$ cat config.mk
export PLATFORM = asap7
export DESIGN_NAME = directory_home_controller_flat
export DESIGN_NICKNAME = d
export VERILOG_FILES = /design/src/rtl/directory_home_controller_pkg.sv /design/src/rtl/directory_home_controller_if.sv /design/src/rtl/directory_home_controller_entry_array.sv /design/src/rtl/directory_home_controller.sv /design/src/flat_wrapper.sv
export SDC_FILE = /design/constraint.sdc
export NUM_CORES = 1
export LEC_CHECK = 0
export ABC_AREA = 1
export BUFFER_PORTS_ARGS = -buffer_cell BUFx2_ASAP7_75t_R
export CORE_ASPECT_RATIO = 1.75
export CORE_UTILIZATION = 50
export CORNER = TC
export CTS_BUF_LIST = BUFx16f_ASAP7_75t_R
export DETAILED_ROUTE_END_ITERATION = 6
export GPL_ROUTABILITY_DRIVEN = 0
export GPL_TIMING_DRIVEN = 0
export PLACE_DENSITY = 0.69
export RECOVER_POWER = 50
export REMOVE_ABC_BUFFERS = 1
export SLEW_MARGIN = 20
export SYNTH_ARGS = -nofsm -noshare
export SYNTH_HDL_FRONTEND = slang
export SYNTH_SLANG_ARGS = --single-unit
$ cat constraint.sdc
# times in ps, capacitances in fF
create_clock -name clk -period 650 [get_ports clk]
set_clock_uncertainty 15 [all_clocks]
set_input_delay 65 -clock clk [delete_from_list [all_inputs] [get_ports clk]]
set_output_delay 65 -clock clk [all_outputs]
set_load 5 [all_outputs]
$ cat src/rtl/directory_home_controller_pkg.sv
// directory_pkg: shared encodings for the directory home controller and the cache FSMs
package directory_pkg;
  typedef enum logic [1:0] {
    DIR_UNCACHED  = 2'b00,
    DIR_SHARED    = 2'b10,
    DIR_EXCLUSIVE = 2'b11
  } dir_state_e;
  typedef enum logic [1:0] {
    REQ_NONE       = 2'b00,
    REQ_READ_MISS  = 2'b01,
    REQ_WRITE_MISS = 2'b10,
    REQ_INVALIDATE = 2'b11
  } req_type_e;
  localparam logic [1:0] CPU_INVALID  = 2'b01;
  localparam logic [1:0] CPU_SHARED   = 2'b10;
  localparam logic [1:0] CPU_MODIFIED = 2'b11;
  typedef enum logic [2:0] {
    S_IDLE, S_LOOKUP, S_INVAL, S_FETCH, S_WAIT_WB, S_REPLY
  } ctrl_state_e;
endpackage

$ cat src/rtl/directory_home_controller_if.sv
// directory_home_controller_if: request, invalidate, fetch and reply signals of the home node
interface directory_home_controller_if #(
  parameter int NUM_CPUS   = 4,
  parameter int NUM_BLOCKS = 16
);
  localparam int ADDR_W = $clog2(NUM_BLOCKS);
  localparam int CPU_W  = $clog2(NUM_CPUS);
  logic                reqValid;
  logic                reqReady;
  logic [1:0]          reqType;
  logic [CPU_W-1:0]    reqCpu;
  logic [ADDR_W-1:0]   reqAddr;
  logic                invalValid;
  logic [NUM_CPUS-1:0] invalMask;
  logic                fetchValid;
  logic [CPU_W-1:0]    fetchCpu;
  logic                fetchInvalidate;
  logic                wbDone;
  logic                replyValid;
  logic                replyReady;
  logic [CPU_W-1:0]    replyCpu;
  logic [ADDR_W-1:0]   replyAddr;
  logic                replyExclusive;
  logic [ADDR_W-1:0]   addrOut;
  modport master (
    output reqValid, reqType, reqCpu, reqAddr, wbDone, replyReady,
    input  reqReady, invalValid, invalMask, fetchValid, fetchCpu, fetchInvalidate,
           replyValid, replyCpu, replyAddr, replyExclusive, addrOut
  );
  modport slave (
    input  reqValid, reqType, reqCpu, reqAddr, wbDone, replyReady,
    output reqReady, invalValid, invalMask, fetchValid, fetchCpu, fetchInvalidate,
           replyValid, replyCpu, replyAddr, replyExclusive, addrOut
  );
endinterface

$ cat src/rtl/directory_home_controller_entry_array.sv
// directory_entry_array: per-block directory state and sharer vector, registered read, single write
module directory_entry_array #(
  parameter int NUM_CPUS   = 4,
  parameter int NUM_BLOCKS = 16,
  parameter int ADDR_W     = $clog2(NUM_BLOCKS)
) (
  input  logic                clk,
  input  logic                rst_n,
  input  logic [ADDR_W-1:0]   rd_addr_i,
  output logic [1:0]          rd_state_o,
  output logic [NUM_CPUS-1:0] rd_sharers_o,
  input  logic                we_i,
  input  logic [ADDR_W-1:0]   wr_addr_i,
  input  logic [1:0]          wr_state_i,
  input  logic [NUM_CPUS-1:0] wr_sharers_i
);
  logic [1:0]          state_q   [NUM_BLOCKS];
  logic [NUM_CPUS-1:0] sharers_q [NUM_BLOCKS];
  // storage update plus registered read; reset returns every block to UNCACHED with no sharers
  always_ff @(posedge clk or negedge rst_n) begin
    if (!rst_n) begin
      for (int i = 0; i < NUM_BLOCKS; i++) begin
        state_q[i]   <= '0;
        sharers_q[i] <= '0;
      end
      rd_state_o   <= '0;
      rd_sharers_o <= '0;
    end else begin
      rd_state_o   <= state_q[rd_addr_i];
      rd_sharers_o <= sharers_q[rd_addr_i];
      if (we_i) begin
        state_q[wr_addr_i]   <= wr_state_i;
        sharers_q[wr_addr_i] <= wr_sharers_i;
      end
    end
  end
endmodule

$ cat src/rtl/directory_home_controller.sv
// directory_home_controller: serialising home-node directory; optional DIRECTORY_STATS_EN adds event counters
module directory_home_controller
  import directory_pkg::*;
#(
  parameter int NUM_CPUS   = 4,
  parameter int NUM_BLOCKS = 16
) (
  input logic clk,
  input logic rst_n,
  directory_home_controller_if.slave bus
`ifdef DIRECTORY_STATS_EN
  ,
  output logic [15:0] statReqCount,
  output logic [15:0] statInvalCount,
  output logic [15:0] statFetchCount
`endif
);
  localparam int ADDR_W = $clog2(NUM_BLOCKS);
  localparam int CPU_W  = $clog2(NUM_CPUS);
  ctrl_state_e         state_q, state_d;
  logic [1:0]          type_q, type_d;
  logic [CPU_W-1:0]    cpu_q, cpu_d;
  logic [ADDR_W-1:0]   addr_q, addr_d;
  dir_state_e          new_state_q, new_state_d;
  logic [NUM_CPUS-1:0] new_sh_q, new_sh_d;
  logic [NUM_CPUS-1:0] mask_q, mask_d;
  logic [CPU_W-1:0]    owner_q, owner_d;
  logic                finv_q, finv_d;
  logic                excl_q, excl_d;
  logic [1:0]          rd_state;
  logic [NUM_CPUS-1:0] rd_sh;
  logic [CPU_W-1:0]    owner_idx;
  logic [NUM_CPUS-1:0] r_bit;
  logic                accept, wr_req, we;
  assign accept = bus.reqValid && state_q == S_IDLE;
  assign r_bit  = NUM_CPUS'(1) << cpu_q;
  assign wr_req = type_q != REQ_READ_MISS;
  assign we     = state_d == S_REPLY && state_q != S_REPLY;
  directory_entry_array #(.NUM_CPUS(NUM_CPUS), .NUM_BLOCKS(NUM_BLOCKS), .ADDR_W(ADDR_W)) u_arr (
    .clk          (clk),
    .rst_n        (rst_n),
    .rd_addr_i    (state_q == S_IDLE ? bus.reqAddr : addr_q),
    .rd_state_o   (rd_state),
    .rd_sharers_o (rd_sh),
    .we_i         (we),
    .wr_addr_i    (addr_q),
    .wr_state_i   (new_state_d),
    .wr_sharers_i (new_sh_d)
  );
  // an EXCLUSIVE entry has a single sharer bit; turn it into the owner's index
  always_comb begin
    owner_idx = '0;
    for (int i = 0; i < NUM_CPUS; i++) if (rd_sh[i]) owner_idx = CPU_W'(i);
  end
  // next state and the per-request working registers
  always_comb begin
    state_d     = state_q;
    type_d      = type_q;
    cpu_d       = cpu_q;
    addr_d      = addr_q;
    new_state_d = new_state_q;
    new_sh_d    = new_sh_q;
    mask_d      = mask_q;
    owner_d     = owner_q;
    finv_d      = finv_q;
    excl_d      = excl_q;
    case (state_q)
      S_IDLE: if (accept && bus.reqType != REQ_NONE) begin
        type_d  = bus.reqType;
        cpu_d   = bus.reqCpu;
        addr_d  = bus.reqAddr;
        state_d = S_LOOKUP;
      end
      S_LOOKUP: begin
        excl_d      = wr_req;
        finv_d      = wr_req;
        owner_d     = owner_idx;
        new_state_d = wr_req ? DIR_EXCLUSIVE : DIR_SHARED;
        new_sh_d    = wr_req ? r_bit : rd_sh | r_bit;
        mask_d      = rd_state == DIR_SHARED && wr_req ? rd_sh & ~r_bit : '0;
        state_d     = mask_d != '0 ? S_INVAL :
                      rd_state == DIR_EXCLUSIVE && rd_sh != r_bit ? S_FETCH : S_REPLY;
      end
      S_INVAL:   state_d = S_REPLY;
      S_FETCH:   state_d = S_WAIT_WB;
      S_WAIT_WB: state_d = bus.wbDone ? S_REPLY : S_WAIT_WB;
      S_REPLY:   state_d = bus.replyReady ? S_IDLE : S_REPLY;
      default:   state_d = S_IDLE;
    endcase
  end
  // controller state and request registers
  always_ff @(posedge clk or negedge rst_n) begin
    if (!rst_n) begin
      state_q     <= S_IDLE;
      type_q      <= '0;
      cpu_q       <= '0;
      addr_q      <= '0;
      new_state_q <= DIR_UNCACHED;
      new_sh_q    <= '0;
      mask_q      <= '0;
      owner_q     <= '0;
      finv_q      <= 1'b0;
      excl_q      <= 1'b0;
    end else begin
      state_q     <= state_d;
      type_q      <= type_d;
      cpu_q       <= cpu_d;
      addr_q      <= addr_d;
      new_state_q <= new_state_d;
      new_sh_q    <= new_sh_d;
      mask_q      <= mask_d;
      owner_q     <= owner_d;
      finv_q      <= finv_d;
      excl_q      <= excl_d;
    end
  end
  assign bus.reqReady        = state_q == S_IDLE;
  assign bus.invalValid      = state_q == S_INVAL;
  assign bus.invalMask       = state_q == S_INVAL ? mask_q : '0;
  assign bus.fetchValid      = state_q == S_FETCH;
  assign bus.fetchCpu        = owner_q;
  assign bus.fetchInvalidate = state_q == S_FETCH && finv_q;
  assign bus.replyValid      = state_q == S_REPLY;
  assign bus.replyCpu        = cpu_q;
  assign bus.replyAddr       = addr_q;
  assign bus.replyExclusive  = state_q == S_REPLY && excl_q;
  assign bus.addrOut         = addr_q;
`ifdef DIRECTORY_STATS_EN
  logic [15:0] req_cnt_q, inval_cnt_q, fetch_cnt_q;
  // saturating counts of accepted real requests, invalidate pulses and fetch pulses
  always_ff @(posedge clk or negedge rst_n) begin
    if (!rst_n) begin
      req_cnt_q   <= '0;
      inval_cnt_q <= '0;
      fetch_cnt_q <= '0;
    end else begin
      if (accept && bus.reqType != REQ_NONE && req_cnt_q != 16'hFFFF) req_cnt_q <= req_cnt_q + 16'd1;
      if (state_q == S_INVAL && inval_cnt_q != 16'hFFFF) inval_cnt_q <= inval_cnt_q + 16'd1;
      if (state_q == S_FETCH && fetch_cnt_q != 16'hFFFF) fetch_cnt_q <= fetch_cnt_q + 16'd1;
    end
  end
  assign statReqCount   = req_cnt_q;
  assign statInvalCount = inval_cnt_q;
  assign statFetchCount = fetch_cnt_q;
`endif
endmodule

$ cat src/flat_wrapper.sv
// flat-port wrapper written by rule: the top's interface ports become plain ports
module directory_home_controller_flat import directory_pkg::*;
#(
  parameter int NUM_CPUS   = 4,
  parameter int NUM_BLOCKS = 16
)
  (clk, rst_n, bus_reqValid, bus_reqType, bus_reqCpu, bus_reqAddr, bus_wbDone, bus_replyReady, bus_reqReady, bus_invalValid, bus_invalMask, bus_fetchValid, bus_fetchCpu, bus_fetchInvalidate, bus_replyValid, bus_replyCpu, bus_replyAddr, bus_replyExclusive, bus_addrOut);
  directory_home_controller_if #(.NUM_CPUS(NUM_CPUS), .NUM_BLOCKS(NUM_BLOCKS)) bus_i ();
  input logic clk;
  input logic rst_n;
  input wire logic [$bits(bus_i.reqValid)-1:0] bus_reqValid;
  input wire logic [$bits(bus_i.reqType)-1:0] bus_reqType;
  input wire logic [$bits(bus_i.reqCpu)-1:0] bus_reqCpu;
  input wire logic [$bits(bus_i.reqAddr)-1:0] bus_reqAddr;
  input wire logic [$bits(bus_i.wbDone)-1:0] bus_wbDone;
  input wire logic [$bits(bus_i.replyReady)-1:0] bus_replyReady;
  output wire logic [$bits(bus_i.reqReady)-1:0] bus_reqReady;
  output wire logic [$bits(bus_i.invalValid)-1:0] bus_invalValid;
  output wire logic [$bits(bus_i.invalMask)-1:0] bus_invalMask;
  output wire logic [$bits(bus_i.fetchValid)-1:0] bus_fetchValid;
  output wire logic [$bits(bus_i.fetchCpu)-1:0] bus_fetchCpu;
  output wire logic [$bits(bus_i.fetchInvalidate)-1:0] bus_fetchInvalidate;
  output wire logic [$bits(bus_i.replyValid)-1:0] bus_replyValid;
  output wire logic [$bits(bus_i.replyCpu)-1:0] bus_replyCpu;
  output wire logic [$bits(bus_i.replyAddr)-1:0] bus_replyAddr;
  output wire logic [$bits(bus_i.replyExclusive)-1:0] bus_replyExclusive;
  output wire logic [$bits(bus_i.addrOut)-1:0] bus_addrOut;
  assign bus_i.reqValid = bus_reqValid;
  assign bus_i.reqType = bus_reqType;
  assign bus_i.reqCpu = bus_reqCpu;
  assign bus_i.reqAddr = bus_reqAddr;
  assign bus_i.wbDone = bus_wbDone;
  assign bus_i.replyReady = bus_replyReady;
  assign bus_reqReady = bus_i.reqReady;
  assign bus_invalValid = bus_i.invalValid;
  assign bus_invalMask = bus_i.invalMask;
  assign bus_fetchValid = bus_i.fetchValid;
  assign bus_fetchCpu = bus_i.fetchCpu;
  assign bus_fetchInvalidate = bus_i.fetchInvalidate;
  assign bus_replyValid = bus_i.replyValid;
  assign bus_replyCpu = bus_i.replyCpu;
  assign bus_replyAddr = bus_i.replyAddr;
  assign bus_replyExclusive = bus_i.replyExclusive;
  assign bus_addrOut = bus_i.addrOut;
  directory_home_controller #(.NUM_CPUS(NUM_CPUS), .NUM_BLOCKS(NUM_BLOCKS)) u_core (.clk(clk), .rst_n(rst_n), .bus(bus_i));
endmodule
==> summary.md, run 1 <==
| Metric | Value |
|---|---|
| Pwr Density | `11100 nW/µm²` |
| GRT Overall Usage | `10.3%` |
| Share of layout cells above drive strength 1 | `18.3%` |
| Int Pwr | `818 µW` |
| Setup crit start kind | `flop` |
| Adder and majority cell fraction of the synthesized area | `0%` |
| Port-buffer cells | `34` |
| Cell area after synthesis | `130 µm²` |
| Share of the synthesized area in the top cell type | `36.6%` |
| CP peak stage delay | `97 ps` |
| Syn avg cell area | `0.137 µm²` |
| Area Overhead vs Synth | `14.3%` |
| R2R depth | `15` |
| Area contributors post-synth | `DFFASRHQNx1, OAI21x1, NAND3x1` |
| RSZ-0062 raised after global routing | `no` |
| Sequential area share after synthesis | `36.6%` |
| ANT nets after route | `0` |
| Worst Tran Pin Value | `239 ps` |
| Vias in the first global route | `7787` |
| Synth warn | `1` |
| Number of cells on the critical path | `15` |
| Buf/Inv on CP | `6` |
| CP max-delay cell | `DFFASRHQNx1` |
| Routed wire length | `2650 µm` |
| Req. time, crit path | `686 ps` |
| Complex-gate fraction of the synthesized area | `21.2%` |
| DRC Markers | `0` |
| Routed vias | `8370` |
| Simple-Gate Fraction of Synth Area | `31.3%` |
| CP endpoint | `u_core.u_arr.sharers_q[55]$_DFFE_PN0P_` |
| FF-to-FF End | `u_core.u_arr.sharers_q[55]$_DFFE_PN0P_` |
| Critical path class | `flop to flop` |
| Worst Setup Slack, final | `64.8 ps` |
| Max-Cap Viols | `0` |
| Leak | `106 nW` |
| # setup viols final | `0` |
| Seq pwr share | `20.7%` |
| Vias/cell | `6.57` |
| Gr ovfl total | `0` |
| First-pass GRT wire length | `4130 µm` |
| Detailed Routing Iterations Pass 1 | `4` |
| Setup slack, reg-to-reg | `65 ps` |
| Initial Util | `50.9%` |
| Final hold violations | `0` |
| Worst slack, placed | `77.8 ps` |
| XOR/XNOR share of the synthesized area | `0.369%` |
| Tmin final | `585 ps` |
| Worst IR Drop VDD | `4200 µV` |
| CTS H-tree depth | `4` |
| Critical Path Most Common Cell | `BUFx6f` |
| Sequence of cells on the critical path | `NAND3x2, INVx2, NAND2x1, NAND2x1, NOR2x1, AOI21x1, NAND2x1, NOR2x1, BUFx6f, BUFx6f, BUFx6f, BUFx6f, BUFx6f, NAND3x1, NAND2x2` |
| Clock Sinks | `126` |
| Crit-path max FO | `13` |
| Post-CTS Resized | `0` |
| Final number of max-transition violations | `0` |
| Maximum clock frequency | `1710 MHz` |
| Cts bufs inserted | `17` |
| Setup_tns | `0 ps` |
| Post-DP HPWL | `1990 µm` |
| Comb pwr share | `61.7%` |
| Crit path launch | `u_core.state_q[0]$_DFF_PN0_` |
| GR Util M2 | `20.0%` |
| Ant diodes | `0` |
| Num rows | `78` |
| # Post-CTS Setup Buffers | `0` |
| Switching power | `830 µW` |
| Crit-path leading delay family | `simple AND/OR/NAND/NOR gates` |
| Part of the cycle the worst path needs | `90.0%` |
| Mean routed wirelength per cell | `2.08 µm` |
| Core area | `256 µm²` |
| Post-CTS Hold Buffers | `1` |
| Largest family of logic cells by synthesized area | `simple AND/OR/NAND/NOR gates` |
| Root Buffer | `BUFx16f` |
| #FFs+latches synth | `126` |
| Grt M3 use | `24.5%` |
| Largest net degree at the start of global routing | `51` |
| I/O pin count | `35` |
| Die ar. | `332 µm²` |
| Skew-Pair Late Insertion Delay | `64 ps` |
| Filler Cell Count | `1369` |
| Final nets | `1118` |
| Maximum clock path buffer count | `2` |
| Hold Crit Class | `primary input to flop` |
| Post-synthesis cell type count | `25` |
| CTS tree | `done` |
| Die X | `14.2 µm` |
| R2R Path Start | `u_core.state_q[0]$_DFF_PN0_` |
| Rel. slew slack | `25.2%` |
| CP endpoint kind | `flop` |
| DR iter-0 viols | `131` |
| Die Y | `23.4 µm` |
| Net Sw Frac | `50.4%` |
| Post-synth top area cell | `DFFASRHQNx1` |
| Clock slew at reported path FFs | `11 ps` |
| Data arrival time of the worst path | `621 ps` |
| Busiest grt layer | `M3` |
| Synth Instances | `953` |
| Routing usage on M4 | `2.08%` |
| Run status | `finished clean` |
| Clock share of power | `17.6%` |
## per-stage QoR
step / utilization (%) / cell area [µm²] / hold slack [ps] / instances / total power, mW
after floorplan: - / 129 / 28.8 / 1013 / 1.06
after global placement: 53.3 / 136 / 50.9 / 1203 / 1.18
after detailed placement: 56.0 / 143 / 51.8 / 1241 / 1.36
after CTS: 58.5 / 150 / 12.6 / 1274 / 1.65
after global routing: 58.2 / 149 / 14.7 / 1274 / 1.71
final: 58.2 / 149 / 16.9 / 1274 / 1.65
## registers in the layout (all words and copies together) (netlist names), 2 cells and up
signal / flops
u_core.new_state_q: 2
u_core.bus.addrOut: 4
u_core.u_arr.rd_sharers_o: 4
u_core.state_q: 3
u_core.u_arr.rd_state_o: 2
u_core.u_arr.sharers_q: 64
u_core.new_sh_q: 4
u_core.bus.fetchCpu: 2
u_core.type_q: 2
u_core.mask_q: 4
u_core.u_arr.state_q: 32
u_core.bus.replyCpu: 2
## layout by cell type, fill, tap and decap left out, types with 3 or more instances in the layout
master	count
INVx1	154
NAND2x1	145
OAI21x1	144
DFFASRHQNx1	126
TIEHIx1	126
NAND3x1	101
NAND2x2	44
AO21x1	40
BUFx2	37
AOI21x1	32
BUFx6f	31
NOR2x1	24
OA21x2	24
BUFx16f	20
AND2x2	18
INVx2	15
AND3x1	14
AO32x1	6
AO21x2	4
XOR2x2	3
## metal layers
metal  wire length (µm)  up-vias
M1                    -     3203
M2                  825     4798
M3                 1580      333
M4                  178       36
M5                   57        0
M6                    0        0
M7                    0        -
## cell families (layout without fill, tap and decap cells)
group | after synthesis | after routing
AO/OA/AOI/OAI | 251 | 251
XOR/XNOR | 3 | 3
buffers and inverters | 223 | 263
flip-flops | 126 | 126
other | 1 | 126
AND/OR/NAND/NOR | 349 | 349
## how the worst min path moves through the flow
stage                                                    start                                   end  slack (ps)  cells after the start
after CTS                                       bus_reqType[0]          u_core.type_q[0]$_DFFE_PN0P_          13                      2
after floorplan                                          rst_n     u_core.bus.addrOut[0]$_DFFE_PN0P_          29                      0
after global placement    u_core.u_arr.state_q[16]$_DFFE_PN0P_  u_core.u_arr.state_q[16]$_DFFE_PN0P_          51                      3
after detailed placement  u_core.u_arr.state_q[24]$_DFFE_PN0P_  u_core.u_arr.state_q[24]$_DFFE_PN0P_          52                      3
after global routing                            bus_reqType[0]          u_core.type_q[0]$_DFFE_PN0P_          15                      2
final                                           bus_reqType[0]          u_core.type_q[0]$_DFFE_PN0P_          17                      2
## synth_stat cells, drive strengths merged
master / instances
NAND2: 189
AO21: 44
NOR2: 26
OA21: 24
DFFASRHQN: 126
NAND3: 102
AND2: 18
BUF: 65
AO32: 6
AOI21: 32
OAI21: 144
XOR2: 3
TIEHI: 1
AOI22: 1
INV: 158
AND3: 14
## power groups by stage
stage / registers [mW] / logic (mW) / clock network [mW]
after global placement: 0.336 / 0.841 / 0
after floorplan: 0.331 / 0.731 / 0
after detailed placement: 0.345 / 1.02 / 0
final: 0.342 / 1.02 / 0.290
after global routing: 0.346 / 1.06 / 0.302
after CTS: 0.342 / 1.02 / 0.293
## area by class of cell
class,count,area [µm²],share of cell area [%]
Tie cell,126,5.51,3.70
Multi-Input combinational cell,603,69.0,46.3
Sequential cell,126,47.8,32.1
Inverter,158,7.10,4.77
Clock buffer,17,5.45,3.66
Timing Repair Buffer,73,8.70,5.84
Tap cell,156,4.55,3.05
Clock inverter,15,0.860,0.578
Note: power is estimated with default switching activity, not from simulation.
==> inputs of run 2 (changes only) <==
Settings changed: ABC_AREA 1 to not set, MAX_ROUTING_LAYER set to M5.
==> run 2 against run 1 <==
Effect of this change: global-route usage up 3.5 points; wire length shrank 13%; synthesized cell count down 25%; combinational power decreased by 34%; first-iteration DRC count is 13% higher; sequential cell count unchanged; clock power is essentially flat; register-to-register slack better by 34 ps; sequential power increased by 28%; critical path depth shrank 5; non-clock buffer count shrank 30; final area shrank 20%; largest cell class unchanged; largest power group unchanged.
==> summary.md, run 2 <==
| Metric | Value |
|---|---|
| Syn avg cell area | `0.146 µm² (+6.7%)` |
| R2R depth | `10 (-5)` |
| Maximum clock frequency | `1810 MHz (+6.2%)` |
| CP endpoint kind | `flop` |
| Final nets | `860 (-23%)` |
| Top FF cell, synth | `DFFASRHQNx1` |
| Post-CTS Resized | `0 (unchanged)` |
| Cts bufs inserted | `17 (unchanged)` |
| Storage cell area | `47.8 µm² (unchanged)` |
| Core area | `205 µm² (-20%)` |
| Synth warn | `1 (unchanged)` |
| Part of the cycle the worst path needs | `84.8% (-5.2 points)` |
| Area contributors post-synth | `DFFASRHQNx1, AOI21x1, AND3x1` |
| Run status | `finished clean` |
| Die X | `12.9 µm (-9.1%)` |
| Share of layout cells above drive strength 1 | `26.6% (+8.2 points)` |
| Port-buffer cells | `34 (unchanged)` |
| Final number of max-transition violations | `0 (unchanged)` |
| Most flops, register | `u_core.u_arr.sharers_q` |
| Maximum clock path buffer count | `2 (unchanged)` |
| Rel. slew slack | `31.3% (+6.1 points)` |
| Mean routed wirelength per cell | `2.31 µm (+11%)` |
| Vias in the first global route | `6752 (-13%)` |
| FFs w/ async S/R, synth | `100% (unchanged)` |
| Vias/cell | `7.22 (+9.9%)` |
| RSZ-0062 raised after global routing | `no` |
| Most common cell in the netlist | `DFFASRHQNx1` |
| Placed cell areas | `113 µm² (-21%)` |
| Ant diodes | `0 (unchanged)` |
| Final hold violations | `0 (unchanged)` |
| Area of the multi-input gates | `50.0 µm² (-28%)` |
| # Post-CTS Setup Buffers | `0 (unchanged)` |
| GRT Overall Usage | `13.8% (+3.5 points)` |
| Synth Instances | `714 (-25%)` |
| Max-Cap Viols | `0 (unchanged)` |
| I/O pin count | `35 (unchanged)` |
| Tmin final | `551 ps (-34.0 ps)` |
| Cell count of the worst hold path | `2 (unchanged)` |
| Hold Crit Class | `primary input to flop` |
| Skew-Pair Late Insertion Delay | `64 ps (about the same)` |
| Clock slew at reported path FFs | `11 ps (about the same)` |
| Share of the synthesized area in the top cell type | `45.8% (+9.2 points)` |
| Detailed Routing Iterations Pass 1 | `5 (+1)` |
| Die ar. | `272 µm² (-18%)` |
| Post-synth top area cell | `DFFASRHQNx1` |
| Routed wire length | `2310 µm (-13%)` |
| Leak | `94.0 nW (-11%)` |
| Setup crit start kind | `flop` |
| Cell area after layout | `119 µm² (-20%)` |
| #FFs+latches synth | `126 (unchanged)` |
| Clock Sinks | `126 (unchanged)` |
| Max FFs per register | `64 (unchanged)` |
| Final hold slack | `10.1 ps (-6.76 ps)` |
| CTS H-tree depth | `4 (unchanged)` |
| Commonest cells after routing, fill and taps aside | `DFFASRHQNx1, TIEHIx1, AND3x1` |
| Setup_tns | `0 ps (unchanged)` |
| Root Buffer | `BUFx16f` |
| Post-synth top cells | `DFFASRHQNx1, AND3x1, AOI21x1` |
| Filler Cell Count | `1046 (-24%)` |
| ANT nets after route | `0 (unchanged)` |
| Sequential area share after synthesis | `45.8% (+9.2 points)` |
| # setup viols final | `0 (unchanged)` |
| DR iter-0 viols | `148 (+13%)` |
| Routed vias | `7207 (-14%)` |
| Pwr Density | `11800 nW/µm² (+6.4%)` |
| Die Y | `21.1 µm (-9.7%)` |
| Num rows | `70 (-10%)` |
| Worst IR Drop VDD | `5350 µV (+27%)` |
| Setup slack, reg-to-reg | `99 ps (+34 ps)` |
| Largest net degree at the start of global routing | `107 (+110%)` |
| Req. time, crit path | `688 ps (+2 ps)` |
| DRC Markers | `0 (unchanged)` |
| Cell area after synthesis | `104 µm² (-20%)` |
| Post-DP HPWL | `1670 µm (-16%)` |
| Post-synthesis cell type count | `31 (+24%)` |
| Critical path class | `flop to flop` |
| Area Overhead vs Synth | `14.4%` |
| Largest regs | `u_core.u_arr.sharers_q x64, u_core.u_arr.state_q x32` |
| Data arrival time of the worst path | `589 ps (-32 ps)` |
| First-pass GRT wire length | `3620 µm (-12%)` |
| Crit-path max FO | `47 (+34)` |
| Initial Util | `50.8% (-0.14 points)` |
| CTS tree | `done` |
| Gr ovfl total | `0 (unchanged)` |
| Worst Tran Pin Value | `220 ps (-19.4 ps)` |
[run 2: kinds of logic after synthesis]
group	Yosys count	share of synthesized area, %
and+or+nand+nor	278	24.3
AOI/OAI and AO/OA	224	23.8
DFF	126	45.8
buffers and inverters	85	6.06
other	1	0.0420
[run 2: cell type report]
cell class,instances,area share [%]
Tap cell,140,3.42
Multi-Input combinational cell,502,41.9
Clock inverter,13,0.673
Clock buffer,17,4.57
Inverter,31,1.26
Sequential cell,126,40.1
Timing Repair Buffer,43,3.49
Tie cell,126,4.62
[run 2: worst paths after layout]
path                                                          endpoint                                   start
worst min register to register  u_core.u_arr.sharers_q[59]$_DFFE_PN0P_  u_core.u_arr.sharers_q[59]$_DFFE_PN0P_
worst max-delay path            u_core.u_arr.sharers_q[51]$_DFFE_PN0P_      u_core.bus.replyCpu[0]$_DFFE_PN0P_
worst min-delay path                u_core.bus.replyCpu[1]$_DFFE_PN0P_                           bus_reqCpu[1]
max in group asynchronous       u_core.u_arr.sharers_q[22]$_DFFE_PN0P_                                   rst_n
worst max register to register  u_core.u_arr.sharers_q[51]$_DFFE_PN0P_      u_core.bus.replyCpu[0]$_DFFE_PN0P_
min in group asynchronous       u_core.u_arr.sharers_q[63]$_DFFE_PN0P_                                   rst_n
[run 2: per-stage QoR]
| step | worst slack [ps] | utilization, % | power (mW) | std cells |
|---|---|---|---|---|
| 5_1_grt | 83.8 | 58.1 | 1.45 | 998 |
| 3_5_place_dp | 86.4 | 55.0 | 1.09 | 965 |
| 6_report | 98.8 | 58.1 | 1.40 | 998 |
| 3_3_place_gp | 96.3 | 54.3 | 1.07 | 959 |
| 4_1_cts | 86.9 | 58.1 | 1.38 | 996 |
| 2_1_floorplan | 156 | - | 0.942 | 785 |
[run 2: repair_timing]
item / CTS / global route
setup endpoints to repair: 0 / 0
hold endpoints to repair: 15 / 0
hold buffers: 1 / 0
[run 2: per-layer routing]
metal  track usage (%)  routed length, µm  share of wire, %  up-vias
M7                   -                  0                 0        -
M6                   -                  0                 0        0
M5                2.80                 57               2.5        0
M4                2.46                149               6.5       37
M3                24.5               1350                58      334
M2                21.4                756                33     4201
M1                   -                  -                 -     2635
[run 2: where the power goes]
part	total (mW)	internal, mW	switching [mW]
Combinational	0.677	0.272	0.405
Clock	0.287	0.183	0.104
Sequential	0.439	0.357	0.0828
Total	1.40	0.812	0.592
[run 2: critical path, cell delays in order (launching register included)]
cell and delay [ps]:
DFFASRHQNx1 105, INVx1 39, AO21x1 31, AO21x1 25, OA33x2 45, AOI21x1 48
INVx4 41, BUFx24 46, BUFx24 45, NAND2x1 47, AOI21x1 17
==> inputs of run 3 (changes only) <==
Clock period 650 ps to 550 ps, I/O delays scaled along.
==> run 3 against run 2 <==
Effect of this change: non-clock buffer count increased by 6; cell count increased by 0.60%; count of clock-buffer cells in the layout unchanged; sequential cell count unchanged.
==> summary.md, run 3 (synthesis results as in run 2) <==
| Metric | Value |
|---|---|
| ANT nets after route | `0 (unchanged)` |
| CTS tree | `done` |
| First-pass GRT wire length | `3620 µm (unchanged)` |
| Buf/Inv on CP | `3 (-1)` |
| Share of layout cells above drive strength 1 | `27.2% (+0.63 points)` |
| Mean routed wirelength per cell | `2.31 µm (-0.30%)` |
| Number of cells on the critical path | `9 (-1)` |
| Critical path class | `flop to flop` |
| Part of the cycle the worst path needs | `98.7% (+14 points)` |
| Vias in the first global route | `6752 (unchanged)` |
| Ant diodes | `0 (unchanged)` |
| Die Y | `21.1 µm (unchanged)` |
| Most flops, register | `u_core.u_arr.sharers_q` |
| Gr ovfl total | `0 (unchanged)` |
| Grt M3 use | `24.5% (unchanged)` |
| Crit path launch | `u_core.bus.replyCpu[1]$_DFFE_PN0P_` |
| Routing usage on M4 | `2.46% (unchanged)` |
| FF-to-FF End | `u_core.u_arr.sharers_q[51]$_DFFE_PN0P_` |
| Maximum clock path buffer count | `2 (unchanged)` |
| Run status | `finished clean` |
| Final number of max-transition violations | `0 (unchanged)` |
| GRT Overall Usage | `13.8% (unchanged)` |
| # setup viols final | `0 (unchanged)` |
| CP endpoint | `u_core.u_arr.sharers_q[51]$_DFFE_PN0P_` |
| Max FFs per register | `64 (unchanged)` |
| Tmin final | `543 ps (-8.20 ps)` |
| Setup slack, reg-to-reg | `7 ps (-92 ps)` |
| Final hold slack | `1.68 ps (-8.45 ps)` |
| Detailed Routing Iterations Pass 1 | `4 (-1)` |
| Critical Path Most Common Cell | `AOI21x1` |
| CP peak stage delay | `99 ps (-7 ps)` |
| Clock slew at reported path FFs | `11 ps (about the same)` |
| Crit-path max FO | `57 (+21%)` |
| Final Util | `58.3% (+0.18 points)` |
| Final hold violations | `0 (unchanged)` |
| I/O pin count | `35 (unchanged)` |
| Cts bufs inserted | `17 (unchanged)` |
| RSZ-0062 raised after global routing | `no` |
| Final nets | `866 (+0.70%)` |
| CTS H-tree depth | `4 (unchanged)` |
| Port-buffer cells | `34 (unchanged)` |
| Worst IR Drop VDD | `7320 µV (+37%)` |
| Worst Tran Pin Value | `216 ps (-3.96 ps)` |
| Core area | `205 µm² (unchanged)` |
| R2R depth | `9 (-1)` |
| Worst Setup Slack, final | `6.97 ps (-91.8 ps)` |
| Hold Crit Class | `primary input to flop` |
| Root Buffer | `BUFx16f` |
| Area Overhead vs Synth | `14.8%` |
| CP max-delay cell | `DFFASRHQNx1` |
| CP endpoint kind | `flop` |
| Setup_tns | `0 ps (unchanged)` |
| Commonest cells after routing, fill and taps aside | `DFFASRHQNx1, TIEHIx1, AND3x1` |
| Largest net degree at the start of global routing | `107 (unchanged)` |
| Setup crit start kind | `flop` |
| Skew-Pair Late Insertion Delay | `64 ps (about the same)` |
| Clock Sinks | `126 (unchanged)` |
| R2R Path Start | `u_core.bus.replyCpu[1]$_DFFE_PN0P_` |
| Routed wire length | `2320 µm (+0.30%)` |
| Data arrival time of the worst path | `581 ps (-8 ps)` |
| Die X | `12.9 µm (unchanged)` |
| DR iter-0 viols | `155 (+4.7%)` |
| Pwr Density | `13800 nW/µm² (+17%)` |
| Maximum clock frequency | `1840 MHz (+1.5%)` |
| Max-Cap Viols | `0 (unchanged)` |
| Busiest grt layer | `M3` |
| Post-DP HPWL | `1670 µm (unchanged)` |
| Largest regs | `u_core.u_arr.sharers_q x64, u_core.u_arr.state_q x32` |
| Req. time, crit path | `588 ps (-100 ps)` |
| Rel. slew slack | `32.5% (+1.2 points)` |
| Die ar. | `272 µm² (unchanged)` |
| Vias/cell | `7.21 (-0.14%)` |
| Leak | `94.1 nW (+0.17%)` |
| Crit-path leading delay family | `compound AO/OA/AOI/OAI gates` |
| DRC Markers | `0 (unchanged)` |
| Initial Util | `50.8% (unchanged)` |
| Worst slack, placed | `-13.6 ps (-100 ps)` |
| Sequence of cells on the critical path | `INVx4, OA211x2, AO21x1, OA33x2, AOI21x1, INVx5, BUFx24, NAND2x1, AOI21x1` |
| Num rows | `70 (unchanged)` |
| GR Util M2 | `21.4% (unchanged)` |
| Routed vias | `7240 (+0.46%)` |
[run 3: cell types whose count changed in the layout (fill, tap and decap cells not counted), sizes merged]
cell	before	now
BUF	60	66
[run 3: worst min-delay path by stage]
| stage | endpoint | depth (start not counted) | from |
|---|---|---|---|
| 2_1_floorplan | u_core.bus.addrOut[0]$_DFFE_PN0P_ | 0 | rst_n |
| 3_3_place_gp | u_core.u_arr.sharers_q[63]$_DFFE_PN0P_ | 1 | u_core.u_arr.sharers_q[63]$_DFFE_PN0P_ |
| 3_5_place_dp | u_core.u_arr.sharers_q[62]$_DFFE_PN0P_ | 1 | u_core.u_arr.sharers_q[62]$_DFFE_PN0P_ |
| 4_1_cts | u_core.bus.replyCpu[1]$_DFFE_PN0P_ | 2 | bus_reqCpu[1] |
| 5_1_grt | u_core.bus.addrOut[0]$_DFFE_PN0P_ | 2 | bus_reqAddr[0] |
| 6_report | u_core.bus.addrOut[0]$_DFFE_PN0P_ | 2 | bus_reqAddr[0] |
[run 3: per-stage QoR]
| stage | std cells | power, mW | area, µm² |
|---|---|---|---|
| 2_1_floorplan | 785 | 1.11 | 105 |
| 3_3_place_gp | 959 | 1.26 | 111 |
| 3_5_place_dp | 965 | 1.29 | 113 |
| 4_1_cts | 996 | 1.63 | 119 |
| 5_1_grt | 1004 | 1.71 | 120 |
| 6_report | 1004 | 1.65 | 120 |
[run 3: layout make-up]
class	count	area (µm²)
tap	140	4.08
fill	1045	85.5
tie	126	5.51
timing repair buffer	49	4.39
clock buffer	17	5.45
multi-input combinational	502	50.1
clock inverter	13	0.802
sequential	126	47.8
inverter	31	1.52
[run 3: timing repair]
item,4_1_cts,5_1_grt
hold buffers,1,4
gates resized for setup,1,0
endpoints found under the hold margin,27,4
endpoints found under the setup margin,24,30
setup buffers,0,3
[run 3: worst reg2reg max path, stage by stage (launching register included)]
cell and delay (ps):
DFFASRHQNx1 99, INVx4 24, OA211x2 43, AO21x1 25
OA33x2 42, AOI21x1 51, INVx5 60, BUFx24 78
NAND2x1 78, AOI21x1 18
[run 3: metal layers]
metal | up-vias | wire (µm)
M7 | - | 0
M6 | 0 | 0
M5 | 0 | 60
M4 | 39 | 162
M3 | 370 | 1350
M2 | 4185 | 747
M1 | 2646 | -
[run 3: where the power goes]
group	internal, mW	total, mW	switching (mW)
registers	0.421	0.516	0.0948
clock network	0.216	0.339	0.123
logic	0.315	0.798	0.483
total	0.953	1.65	0.701
